[src/rtl/teller_dispatch.sv]
// teller_dispatch
// ---------------
// Calls the next waiting customer to one of three teller windows and emulates
// the queue's exit photocell so the downstream queue counter sees exactly one
// departure per call.
//
// A teller that finishes a customer (teller_done[i] while its window is open)
// latches a pending request. While the dispatcher is IDLE and the queue is not
// empty, one pending teller is granted in round-robin order. The grant
// produces a one-cycle call_valid, records the teller number, and advances the
// ticket. It also starts an active-low pulse on phcTwo lasting PULSE_LEN
// cycles. phcTwo then stays high for GAP_LEN cycles before the next grant is
// allowed. The gap gives the queue counter time to resynchronise, detect the
// edge and re-register emptyFlag before it is sampled again.
//
// Parameters
//   PULSE_LEN  cycles phcTwo is low per departure (2..15)
//   GAP_LEN    cycles phcTwo is high after a pulse before the next grant (6..15)
//   TICKET_W   width of the served-ticket counter
//
// Ports
//   clock        in   system clock, rising edge
//   reset        in   synchronous active-high reset
//   teller_on    in   [2:0] bit i high = teller i+1 window open
//   teller_done  in   [2:0] one-cycle "next customer please" per teller
//   emptyFlag    in   queue-empty flag (registered at its source)
//   phcTwo       out  emulated exit photocell, idle high, low pulse per call
//   Tcount       out  [1:0] number of open tellers
//   call_valid   out  one-cycle pulse per customer called
//   call_teller  out  [1:0] teller number of the latest call, 0 = none yet
//   ticket       out  [TICKET_W-1:0] customers called since reset (wraps)
//   pending      out  [2:0] latched per-teller requests
module teller_dispatch #(
  parameter int PULSE_LEN = 4,
  parameter int GAP_LEN   = 6,
  parameter int TICKET_W  = 8
) (
  input  logic                clock,
  input  logic                reset,
  input  logic [2:0]          teller_on,
  input  logic [2:0]          teller_done,
  input  logic                emptyFlag,
  output logic                phcTwo,
  output logic [1:0]          Tcount,
  output logic                call_valid,
  output logic [1:0]          call_teller,
  output logic [TICKET_W-1:0] ticket,
  output logic [2:0]          pending
);

  typedef enum logic [1:0] {
    IDLE  = 2'd0,
    PULSE = 2'd1,
    GAP   = 2'd2
  } state_t;

  // Number of open windows.
  function automatic logic [1:0] popcount3(input logic [2:0] v);
    return {1'b0, v[0]} + {1'b0, v[1]} + {1'b0, v[2]};
  endfunction

  // Round-robin pick: search starts at the teller after `last`, order 1->2->3->1.
  // Returns the teller number 1..3, or 0 when nothing is requested.
  function automatic logic [1:0] rr_pick(input logic [2:0] req, input logic [1:0] last);
    logic [1:0] pick;
    case (last)
      2'd1:    pick = req[1] ? 2'd2 : (req[2] ? 2'd3 : (req[0] ? 2'd1 : 2'd0));
      2'd2:    pick = req[2] ? 2'd3 : (req[0] ? 2'd1 : (req[1] ? 2'd2 : 2'd0));
      default: pick = req[0] ? 2'd1 : (req[1] ? 2'd2 : (req[2] ? 2'd3 : 2'd0));
    endcase
    return pick;
  endfunction

  // One-hot mask of a teller number (0 gives an empty mask).
  function automatic logic [2:0] teller_mask(input logic [1:0] num);
    logic [2:0] mask;
    case (num)
      2'd1:    mask = 3'b001;
      2'd2:    mask = 3'b010;
      2'd3:    mask = 3'b100;
      default: mask = 3'b000;
    endcase
    return mask;
  endfunction

  state_t              state_q, state_d;
  logic [3:0]          cnt_q, cnt_d;
  logic [1:0]          last_q, last_d;
  logic                phc_q, phc_d;
  logic [1:0]          tcount_q, tcount_d;
  logic                call_valid_q, call_valid_d;
  logic [1:0]          call_teller_q, call_teller_d;
  logic [TICKET_W-1:0] ticket_q, ticket_d;
  logic [2:0]          pending_q, pending_d;

  logic [2:0]          req_vec;
  logic [1:0]          pick;
  logic [2:0]          grant_vec;

  // Next-state, grant and output computation for the dispatcher.
  always_comb begin
    state_d       = state_q;
    cnt_d         = cnt_q;
    last_d        = last_q;
    phc_d         = phc_q;
    call_valid_d  = 1'b0;
    call_teller_d = call_teller_q;
    ticket_d      = ticket_q;
    grant_vec     = 3'b000;

    // A teller whose window just closed must not be called even if its
    // request bit has not been cleared yet.
    req_vec = pending_q & teller_on;
    pick    = rr_pick(req_vec, last_q);

    case (state_q)
      IDLE: begin
        // emptyFlag only matters here; during PULSE/GAP it is ignored.
        if ((pick != 2'd0) && !emptyFlag) begin
          state_d       = PULSE;
          cnt_d         = 4'(PULSE_LEN - 1);
          phc_d         = 1'b0;
          call_valid_d  = 1'b1;
          call_teller_d = pick;
          last_d        = pick;
          ticket_d      = ticket_q + TICKET_W'(1);
          grant_vec     = teller_mask(pick);
        end else begin
          state_d = IDLE;
          phc_d   = 1'b1;
        end
      end
      PULSE: begin
        if (cnt_q == 4'd0) begin
          state_d = GAP;
          cnt_d   = 4'(GAP_LEN - 1);
          phc_d   = 1'b1;
        end else begin
          cnt_d = cnt_q - 4'd1;
          phc_d = 1'b0;
        end
      end
      GAP: begin
        phc_d = 1'b1;
        if (cnt_q == 4'd0) begin
          state_d = IDLE;
        end else begin
          cnt_d = cnt_q - 4'd1;
        end
      end
      default: begin
        state_d = IDLE;
        cnt_d   = 4'd0;
        phc_d   = 1'b1;
      end
    endcase

    // Closing a window wipes its request; a new request arriving on the same
    // cycle as that teller's grant survives the grant.
    pending_d = teller_on & ((pending_q & ~grant_vec) | teller_done);
    tcount_d  = popcount3(teller_on);
  end

  // State and output registers; reset discards any teller_done seen meanwhile.
  always_ff @(posedge clock) begin
    if (reset) begin
      state_q       <= IDLE;
      cnt_q         <= 4'd0;
      last_q        <= 2'd3;
      phc_q         <= 1'b1;
      tcount_q      <= 2'd0;
      call_valid_q  <= 1'b0;
      call_teller_q <= 2'd0;
      ticket_q      <= '0;
      pending_q     <= 3'b000;
    end else begin
      state_q       <= state_d;
      cnt_q         <= cnt_d;
      last_q        <= last_d;
      phc_q         <= phc_d;
      tcount_q      <= tcount_d;
      call_valid_q  <= call_valid_d;
      call_teller_q <= call_teller_d;
      ticket_q      <= ticket_d;
      pending_q     <= pending_d;
    end
  end

  assign phcTwo      = phc_q;
  assign Tcount      = tcount_q;
  assign call_valid  = call_valid_q;
  assign call_teller = call_teller_q;
  assign ticket      = ticket_q;
  assign pending     = pending_q;

endmodule
[config.mk]
export PLATFORM = asap7
export DESIGN_NAME = teller_dispatch
export DESIGN_NICKNAME = d
export VERILOG_FILES = /design/src/rtl/teller_dispatch.sv
export SDC_FILE = /design/constraint.sdc
export NUM_CORES = 1
export LEC_CHECK = 0
export BUFFER_PORTS_ARGS = -buffer_cell BUFx2_ASAP7_75t_R
export CORE_UTILIZATION = 55
export CORNER = WC
export CTS_CLUSTER_DIAMETER = 5
export DETAILED_ROUTE_END_ITERATION = 6
export PLACE_DENSITY = 0.76
export SLEW_MARGIN = 20
export SYNTH_ARGS = -nofsm -noshare
export SYNTH_HDL_FRONTEND = slang
export SYNTH_SLANG_ARGS = --single-unit
[constraint.sdc]
# times in ps, capacitances in fF
create_clock -name clock -period 480 [get_ports clock]
set_input_delay 96 -clock clock [delete_from_list [all_inputs] [get_ports clock]]
set_output_delay 96 -clock clock [all_outputs]
set_load 0.5 [all_outputs]
Yosys cells after proc, flatten, opt, wreduce, memory -nomap -nowiden
Cells that the tools add are included.

storage, ports and cells
  output and inout bits = 17
  bits of input ports = 9
  logic and storage cells = 64
  bits in registers = 25

operators by class
  reductions and logical operators = 9
  bitwise gates (word level) = 6
  muxes and demuxes = 25
  equality and inequality tests = 11
  add/sub/neg operators = 4

operators by type and width
  operator                                          count
  2-to-1 mux 2 bit                                  10
  2-to-1 mux 4 bit                                  3
  case mux 4 bit (3 select lines)                   1
  bitwise AND 3 bit                                 3
  case mux 3 bit (3 select lines)                   1
  adder 8 x 1 -> 8 bit, second input constant       1
  == test 2 bit, second input constant              4
  inequality test 2 bit, second input constant      4
  == test 2 x 1 -> 1 bit, second input constant     3
  2-to-1 mux 3 bit                                  2
  case mux 2 bit (3 select lines)                   1
  AND reduction 2 bit                               3
  2-to-1 mux 1 bit                                  5
  zero test 4 bit                                   1
  case mux 2 bit (2 select lines)                   1
  subtractor 4 x 1 -> 4 bit, second input constant  1
  inverter 3 bit                                    1
  bitwise OR 3 bit                                  1
  adder 1 x 1 -> 2 bit                              1
  adder 2 x 1 -> 2 bit                              1
  zero test 2 bit                                   1
  case mux 1 bit (2 select lines)                   1
  nonzero test 2 bit                                1
  OR reduction 2 bit                                1
  other kinds (3)                                   3

Logic depth before layout (Yosys ltp)
Gate-level depths: netlist (run 1).

  depth after elaboration = 13
  gate-level depth with buffers = 7
  depth with buffers taken out = 5

Least setup slack after synthesis (run 1)
Ideal clock, no wire load.

  path type = input to register
  from = in teller_on[0]
  to = reg ticket_q[3] (netlist: ticket[3])
  setup time = 29.4 ps
  cell stages on the path = 6
  required time = 450.6 ps
  path slack = 130.3 ps
  data arrival time = 320.3 ps
  path through = INVx2 > OA222x2 > BUFx6f > OR5x1 > NAND2x1 > AND3x2

between the ends
  word-level cells in the longest chain between the ends = 8
  elaborated cells between the ends (all ways) = 11

RTL lines
  element                                 line  RTL
  from (decl)                             40    input logic [2:0] teller_on,
  bitwise AND 3 bit *                     113   req_vec = pending_q & teller_on;
  2-to-1 mux 1 bit                        67    2'd1: pick = req[1] ? 2'd2 : (req[2] ? 2'd3 : (req[0] ? 2'd1 : 2'd0));
  2-to-1 mux 2 bit (2 in a row)           67
  case mux 2 bit (2 select lines) *       66    case (last)
  nonzero test 2 bit *                    119   if ((pick != 2'd0) && !emptyFlag) begin
  logical AND 1 bit *                     119
  AND reduction 2 bit (no source line) *  -
  to (signal assigned)                    184   ticket_q <= ticket_d;
  to (decl)                               93    logic [TICKET_W-1:0] ticket_q, ticket_d;

Every way passes the cells marked *; elsewhere a longest branch is shown, timed or not.
A chain may end at the register's enable or synchronous reset.

Final worst setup path (run 1)
  from = reg state_q[0]
  to = reg ticket_q[3] (netlist: ticket[3])

between the ends
  word-level cells in the longest chain between the ends = 2

RTL lines
  element                               line  RTL
  from (decl)                           86    state_t state_q, state_d;
  from (signal assigned)                177   state_q <= state_d;
  zero test 2 bit                       116   case (state_q)
  AND reduction 2 bit (no source line)  -

Every way passes these cells.

==> flow_summary.toml, run 1 <==
[run_status]
status = "finished, final reports clean"

[pwr]
seq_power_share = 0.526
peakVddDrop_uv = 3290
pwr-share-clk = 0.249
combPwrFrac = 0.225
switching_share = 0.279
p_total_mw = 0.108
p_int_mw = 0.0775
switchingPower_mw = 0.0302
p_leak_nw = 277
powerDensity_nw_per_um2 = 4940

[layout]
drive_gt1_frac = 0.387
diodes = 0
final_nets = 184
final_area_um2 = 21.8
area_growth_pct = 14.3

[timing]
rsz0062_at_grt = "false"
worst_clock_skew_ps = 9.01
post-route-period-util = 0.821
final.setup.worst_slack_ps = 85.7
fin_crit_ps = 394
slew_violations = 0
fin_setup_tns_ps = 0
hold_viol_final = 0
tightestPinTransition_ps = 133
hold_slack_ps = 43.8
fmax_ghz = 2.54
setup_viol_count_final = 0
slew_headroom = 0.583

[clock_network]
cts_tree = "done"
postCtsHoldBufs = 0
cts_setup_buffers = 0
clock_latency_ps = 76
clock-sinks = 25
cts-buffers-inserted = 3
cts_buffer_depth = 2
cts.clk_slew.worst_paths_ps = 70
root_buffer = "BUFx2"
htreeDepth = 1
cts_resized = 0

[setup_path]
critical_path.top_delay_family = "simple AND/OR/NAND/NOR gates"
slowest_stage = "DFFHQNx1"
crit_cells = 5
crit_required_ps = 543
cp_cell_sequence = "NAND2x2 > OR2x2 > OR5x1 > NAND2x1 > AND3x2"
crit_arrival_ps = 457
setup.worst_path.start = "state_q[0]$_SDFFE_PP0P_"
worst_r2r_path_depth = 5
cp-start-kind = "flop"
rrSetupSlack_ps = 86
cp_slowest_stage_delay_ps = 145
worstSetupPathType = "flop to flop"
timing.rr.end = "ticket[3]$_SDFFE_PP0P_"
path_buf_inv = 0
cp-endpoint = "ticket[3]$_SDFFE_PP0P_"
r2r-start = "state_q[0]$_SDFFE_PP0P_"
path_max_fanout = 10
cp-end-kind = "flop"

[synthesis]
syn-cell-area_um2 = 19.1
ys.flop_type = "DFFHQNx1"
ys_types = 34
synth.net_count = 159
synth_top_area_share = 0.382
synth_area_leaders = "DFFHQNx1 38%, INVx1 6.0%, XNOR2x2 4.2%, AND2x2 4.1%, BUFx6f 3.8%"
synth_seq_area_share = 0.382
yosys-top-cells-count = "26 x INVx1, 25 x DFFHQNx1, 9 x AND2x2"
synth_warnings = 1
synth_seq_cells = 25
async_flop_share = 0
syn_inst = 149
yosysTopAreaCell = "DFFHQNx1"
syn_avg_cell_area_um2 = 0.128
synth.most_common_cell = "INVx1"

[floorplan]
core_area_um2 = 33.1
start_util = 0.578
ioPinCount = 26
dieArea_um2 = 62.3
die_w_um = 7.89
rows = 21
fp.dieH_um = 7.89

[global_routing]
grt_start_max_net_pins = 15
overflow = 0
grt_pass1_wl_um = 516
grt_usage = 0.0657
grt_pass1_vias = 1289

[route]
drt_iter0_drc = 25
drcViolationCount = 0
wl_per_cell_um = 1.43
ant_nets = 0
vias_per_cell = 6.19
totalWireLength_um = 307
via_count = 1330
first_pass_iters = 3

[placed_design]
post-dp-hpwl_um = 238
numPortBuffers = 25
detailedPlace.worstSlack_ps = 83.5
dpl-instance-area_um2 = 21.4
globalplace.congestion = 0.506

[worst_hold_path]
hold_path_class = "input pin to flop"

[flow_run]
cap_violations = 0
==> layer usage <==
| layer | vias to the layer above | wire length (µm) | GRT usage |
|---|---|---|---|
| M7 | - | 0 | 0 |
| M6 | 0 | 0 | 0 |
| M5 | 0 | 15 | 0.0267 |
| M4 | 20 | 20 | 0.0215 |
| M3 | 72 | 161 | 0.142 |
| M2 | 703 | 108 | 0.130 |
| M1 | 535 | - | - |
==> layout make-up <==
| type | instances | area (µm²) |
|---|---|---|
| timing repair buffer | 27 | 1.97 |
| fill | 165 | 11.2 |
| clock buffer | 4 | 0.423 |
| sequential | 25 | 7.29 |
| tap | 42 | 1.22 |
| inverter | 28 | 1.25 |
| multi-input combinational | 89 | 9.67 |
==> kinds of logic after synthesis <==
| family | share of synthesized area |
|---|---|
| flops | 0.382 |
| simple gates | 0.253 |
| fa+ha+maj | 0.0176 |
| xor+xnor | 0.0511 |
| buf+inv | 0.112 |
| compound gates | 0.185 |
==> stage by stage <==
step           instances   util
2_1_floorplan        149      -
3_3_place_gp         211  0.647
3_5_place_dp         211  0.647
4_1_cts              215  0.660
5_1_grt              215  0.660
6_report             215  0.660
==> power groups by stage <==
stage	sequential [mW]	combinational (mW)	clock [mW]
global placement	0.0587	0.0239	0
floorplan	0.0578	0.0233	0
finish	0.0568	0.0243	0.0268
detailed placement	0.0588	0.0243	0
CTS	0.0568	0.0243	0.0269
global route	0.0571	0.0256	0.0282
==> state kept, by name (all words and copies together) (netlist names) <==
signal,cells
Tcount,2
call_teller,2
call_valid,1
cnt_q,4
last_q,2
pending,3
phcTwo,1
state_q,2
ticket,8
==> placed cells by master (no fill, tap or decap), types with 4 or more instances in the layout <==
cell / synthesis / routed
AND2x2: 9 / 9
AND3x1: 6 / 6
AO21x1: 4 / 4
AOI21x1: 5 / 5
BUFx2: 1 / 30
DFFHQNx1: 25 / 25
INVx1: 26 / 26
NAND2x1: 8 / 8
NOR2x1: 8 / 8
OA211x2: 5 / 5
OA21x2: 6 / 6
OR3x1: 7 / 7
XNOR2x2: 5 / 5
==> worst min-delay path by stage <==
| stage | startpoint | end | slack (ps) | depth (start not counted) |
|---|---|---|---|---|
| floorplan | cnt_q[2]$_SDFFE_PP0P_ | cnt_q[2]$_SDFFE_PP0P_ | 84 | 1 |
| global placement | cnt_q[2]$_SDFFE_PP0P_ | cnt_q[2]$_SDFFE_PP0P_ | 90 | 1 |
| detailed placement | cnt_q[2]$_SDFFE_PP0P_ | cnt_q[2]$_SDFFE_PP0P_ | 92 | 1 |
| CTS | reset | cnt_q[3]$_SDFFE_PP0P_ | 45 | 2 |
| global route | reset | cnt_q[3]$_SDFFE_PP0P_ | 44 | 2 |
| finish | reset | cnt_q[3]$_SDFFE_PP0P_ | 44 | 2 |
Power figures use the tool's default switching activity.
==> run 2: changes to the inputs <==
==> constraint.sdc (replaced) <==
# times in ps, capacitances in fF
create_clock -name clock -period 400 [get_ports clock]
set_input_delay 80 -clock clock [delete_from_list [all_inputs] [get_ports clock]]
set_output_delay 80 -clock clock [all_outputs]
set_load 0.5 [all_outputs]
==> run 2 against run 1 <==
  * Count of clock-buffer cells in the layout shrank 1
  * Non-clock buffer count grew 5
  * Final cell count grew 2.3%
  * Total power grew 16%
  * Global-route usage is essentially flat
  * Clock power is essentially flat
  * Setup slack lost 38 ps
==> flow_summary.toml, run 2 (synthesis results as in run 1) <==
[pwr]
powerDensity_nw_per_um2 = 5650
combPwrFrac = 0.244
switchingPower_mw = 0.0377
pwr-share-clk = 0.217
switching_share = 0.302
p_int_mw = 0.0870
p_leak_nw = 280
seq_power_share = 0.539
peakVddDrop_uv = 4240

[route]
wl_per_cell_um = 1.37
dr_wl_m4_um = 19
wl_m3_um = 149
drcViolationCount = 0
first_pass_iters = 3
ant_nets = 0
vias_per_cell = 5.96
drt_iter0_drc = 26
m2_length_um = 115
via_count = 1312
highest_layer = "M5"
totalWireLength_um = 302

[setup_path]
cp-start-kind = "flop"
worstSetupPathType = "flop to primary output"
crit_required_ps = 320
crit_arrival_ps = 272
rrSetupSlack_ps = 53
cp-end-kind = "primary output"
path_max_fanout = 5

[placed_design]
globalplace.congestion = 0.481
post-dp-hpwl_um = 243
dp.cells = 216
numPortBuffers = 25

[layout]
multi_input_area_um2 = 9.67
drive_gt1_frac = 0.404
area_growth_pct = 15.7
final_nets = 189
nFillCells = 204
layoutNonFillerInstCount = 220
register_area_um2 = 7.29
largest_reg_flops = 8
final_cell_mix = "35 x BUFx2, 26 x INVx1, 25 x DFFHQNx1, 9 x AND2x2"
final_common_cell = "BUFx2"
diodes = 0

[global_routing]
grt_pass1_vias = 1273
overflow = 0
grt_start_max_net_pins = 17
grt_usage = 0.0653
grt_pass1_wl_um = 515

[floorplan]
dieArea_um2 = 62.3
start_util = 0.578
die_w_um = 7.89
rows = 21
core_area_um2 = 33.1
fp.dieH_um = 7.89
ioPinCount = 26

[timing]
slew_headroom = 0.724
slew_violations = 0
worst_clock_skew_ps = 8.99
rsz0062_at_grt = "false"
post-route-period-util = 0.881
hold_viol_final = 0
fin_crit_ps = 352
fmax_ghz = 2.84
fin_setup_tns_ps = 0
tightestPinTransition_ps = 88.4
hold_slack_ps = 25.2
setup_viol_count_final = 0

[run_status]
status = "finished, final reports clean"

[clock_network]
cts_setup_buffers = 0
root_buffer = "BUFx2"
cts_tree = "done"
htreeDepth = 1
cts_buffer_depth = 2
cts_resized = 0
cts-buffers-inserted = 3
clock_latency_ps = 78
postCtsHoldBufs = 0
cts.clk_slew.worst_paths_ps = 74
clock-sinks = 25

[flow_run]
cap_violations = 0

[worst_hold_path]
hold_path_class = "input pin to flop"
-- run 2: power by group through the flow --
stage,logic (mW),clock network (mW),registers [mW]
global route,0.0321,0.0295,0.0677
global placement,0.0301,0,0.0697
floorplan,0.0279,0,0.0693
CTS,0.0306,0.0276,0.0674
finish,0.0305,0.0271,0.0673
detailed placement,0.0306,0,0.0698
-- run 2: routing by layer --
layer | vias to the layer above | GRT usage
M7 | - | 0
M6 | 0 | 0
M5 | 0 | 0.0274
M4 | 20 | 0.0236
M3 | 51 | 0.134
M2 | 696 | 0.135
M1 | 545 | -
-- run 2: worst paths after layout --
path	start	endpoint	cells past startpoint
worst max-delay path	ticket[0]$_SDFFE_PP0P_	ticket[0]	2
worst min-delay path	reset	call_teller[0]$_SDFFE_PP0P_	2
worst max register to register	ticket[0]$_SDFFE_PP0P_	ticket[7]$_SDFFE_PP0P_	4
worst min register to register	cnt_q[2]$_SDFFE_PP0P_	cnt_q[2]$_SDFFE_PP0P_	1
-- run 2: layout make-up --
class | instances | share of cell area
well taps | 42 | 0.0554
multi-input cells | 89 | 0.437
clock inverters | 1 | 0.00528
flip-flops and latches | 25 | 0.330
repair buffers | 32 | 0.106
clock buffers | 3 | 0.00989
inverters | 28 | 0.0567
-- run 2: stage by stage --
stage               area (µm²)  utilization  setup slack, ps  power, mW
finish                    22.1        0.668             47.5      0.125
global route              22.1        0.668             32.7      0.129
CTS                       22.1        0.668             43.6      0.126
detailed placement        21.8        0.658             37.6      0.100
global placement          21.8        0.658             39.7     0.0999
floorplan                 19.1            -             52.7     0.0972
-- run 2: worst max-delay path, cell delays in order (launching register included) --
cell and delay [ps]:
DFFHQNx1 118, INVx1 40, BUFx2 36
==> run 3: changes to the inputs <==
--- a/config.mk
+++ b/config.mk
@@ -6,11 +6,11 @@
 export NUM_CORES = 1
 export LEC_CHECK = 0
 export BUFFER_PORTS_ARGS = -buffer_cell BUFx2_ASAP7_75t_R
-export CORE_UTILIZATION = 55
+export CORE_UTILIZATION = 50
 export CORNER = WC
 export CTS_CLUSTER_DIAMETER = 5
 export DETAILED_ROUTE_END_ITERATION = 6
-export PLACE_DENSITY = 0.76
+export PLACE_DENSITY = 0.72
 export SLEW_MARGIN = 20
 export SYNTH_ARGS = -nofsm -noshare
 export SYNTH_HDL_FRONTEND = slang
==> constraint.sdc (replaced) <==
# times in ps, capacitances in fF
create_clock -name clock -period 290 [get_ports clock]
set_input_delay 58 -clock clock [delete_from_list [all_inputs] [get_ports clock]]
set_output_delay 58 -clock clock [all_outputs]
set_load 0.5 [all_outputs]
==> run 3 against run 2 <==
  * The run now ends with negative setup slack unresolved
  * Register-to-register slack worse by 94 ps
  * Count of clock-buffer cells in the layout up 1
  * Design area up 23%
  * Total power grew 61%
  * Sequential power increased by 36%
  * Wire length grew 28%
  * Sequential share of layout area fell by 6.3 points
  * Critical endpoint is now call_teller[1]$_SDFFE_PP0P_
  * Largest cell class unchanged
  * Largest power group unchanged
==> flow_summary.toml, run 3 (synthesis results as in run 1) <==
[setup_path]
crit_required_ps = 348
cp-start-kind = "flop"
cp-end-kind = "flop"
worstSetupPathType = "flop to flop"
path_max_fanout = 3
crit_arrival_ps = 389

[floorplan]
rows = 22
start_util = 0.527
fp.dieH_um = 8.18
core_area_um2 = 36.2
dieArea_um2 = 66.9
ioPinCount = 26
die_w_um = 8.18

[timing]
slew_violations = 0
fin_setup_tns_ps = -828
rsz0062_at_grt = "true"
setup_viol_count_final = 29
final.setup.worst_slack_ps = -41.6
worst_clock_skew_ps = 9.97
slew_headroom = 0.723
post-route-period-util = 1.14
fmax_ghz = 3.02
fin_crit_ps = 332
tightestPinTransition_ps = 88.5
hold_viol_final = 0

[route]
via_count = 1511
drt_iter0_drc = 21
first_pass_iters = 2
vias_per_cell = 5.66
drcViolationCount = 0
ant_nets = 0
totalWireLength_um = 388
wl_per_cell_um = 1.45

[global_routing]
grt_usage = 0.0688
grt_pass1_vias = 1524
overflow = 0
grt_start_max_net_pins = 15
grt_pass1_wl_um = 611

[layout]
diodes = 0
final_area_um2 = 27.3
area_growth_pct = 42.8
drive_gt1_frac = 0.601
nFillCells = 173
largest_reg_flops = 8
final_nets = 234
final_cell_mix = "49 x BUFx2, 25 x DFFHQNx1, 21 x BUFx3, 14 x INVx1, 11 x INVx2"
final_common_cell = "BUFx2"

[clock_network]
cts-buffers-inserted = 3
clock-sinks = 25
htreeDepth = 1
cts.clk_slew.worst_paths_ps = 66
cts_tree = "done"
cts_buffer_depth = 2
root_buffer = "BUFx2"
clock_latency_ps = 77
postCtsHoldBufs = 0

[placed_design]
dpl-instance-area_um2 = 23.7
globalplace.congestion = 0.487
numPortBuffers = 25
post-dp-hpwl_um = 272

[pwr]
powerDensity_nw_per_um2 = 7370
peakVddDrop_uv = 2580
p_leak_nw = 413

[worst_hold_path]
hold_path_class = "input pin to flop"

[flow_run]
cap_violations = 0

[run_status]
status = "finished, violations left"
violations = "negative setup slack"
## run 3: changes by cell type in the layout (fill, tap and decap cells not counted), sizes merged
| cell | delta |
|---|---|
| BUF | +45 |
| INV | -1 |
| NOR2 | +1 |
## run 3: power by group
part	switching, mW	internal (mW)
sequential	0.00329	0.0882
combinational	0.0284	0.0361
clock	0.0249	0.0198
## run 3: repair_timing
item | CTS | global route
resized for setup | 37 | 13
setup buffers | 14 | 9
endpoints found under the setup margin | 32 | 33
gates cloned | 0 | 1
pin swaps | 9 | 22
## run 3: stage by stage
step / power [mW] / utilization / setup WS (ps) / cells / hold slack, ps
3_3_place_gp: 0.148 / 0.654 / -44.2 / 239 / 98.9
5_1_grt: 0.207 / 0.753 / -49.5 / 267 / 30.8
3_5_place_dp: 0.149 / 0.654 / -51.2 / 239 / 101
2_1_floorplan: 0.138 / - / -52.9 / 149 / 75.6
6_report: 0.201 / 0.753 / -41.6 / 267 / 32.2
4_1_cts: 0.195 / 0.717 / -46.0 / 257 / 31.9
## run 3: cell type report
class | instances | area [µm²] | area share
multi-input cells | 90 | 10.2 | 0.374
repair buffers | 76 | 6.59 | 0.242
inverters | 28 | 1.49 | 0.0545
clock buffers | 4 | 0.423 | 0.0155
well taps | 44 | 1.28 | 0.0470
flip-flops and latches | 25 | 7.29 | 0.267
## run 3: worst paths after layout
path	from	to	slack [ps]	depth (start not counted)
setup / recovery	pending[2]$_SDFF_PP0_	call_teller[1]$_SDFFE_PP0P_	-42	5
hold / removal	reset	call_teller[0]$_SDFFE_PP0P_	32	3
setup reg to reg	pending[2]$_SDFF_PP0_	call_teller[1]$_SDFFE_PP0P_	-42	5
hold reg to reg	call_teller[0]$_SDFFE_PP0P_	call_teller[0]$_SDFFE_PP0P_	101	2
## run 3: metal layers
| layer | part of all wire | vias up | global-route usage | routed length [µm] |
|---|---|---|---|---|
| M2 | 0.35 | 772 | 0.139 | 136 |
| M7 | 0 | - | 0 | 0 |
| M4 | 0.075 | 22 | 0.0180 | 29 |
| M1 | - | 637 | - | - |
| M3 | 0.51 | 80 | 0.147 | 199 |
| M5 | 0.059 | 0 | 0.0312 | 23 |
| M6 | 0 | 0 | 0 | 0 |
## run 3: critical path, cell delays in order, from the launching register on
cell and delay [ps]:
DFFHQNx1 97, BUFx3 39, OR4x1 56, AO32x1 59
NOR2x1 26, OA21x2 38
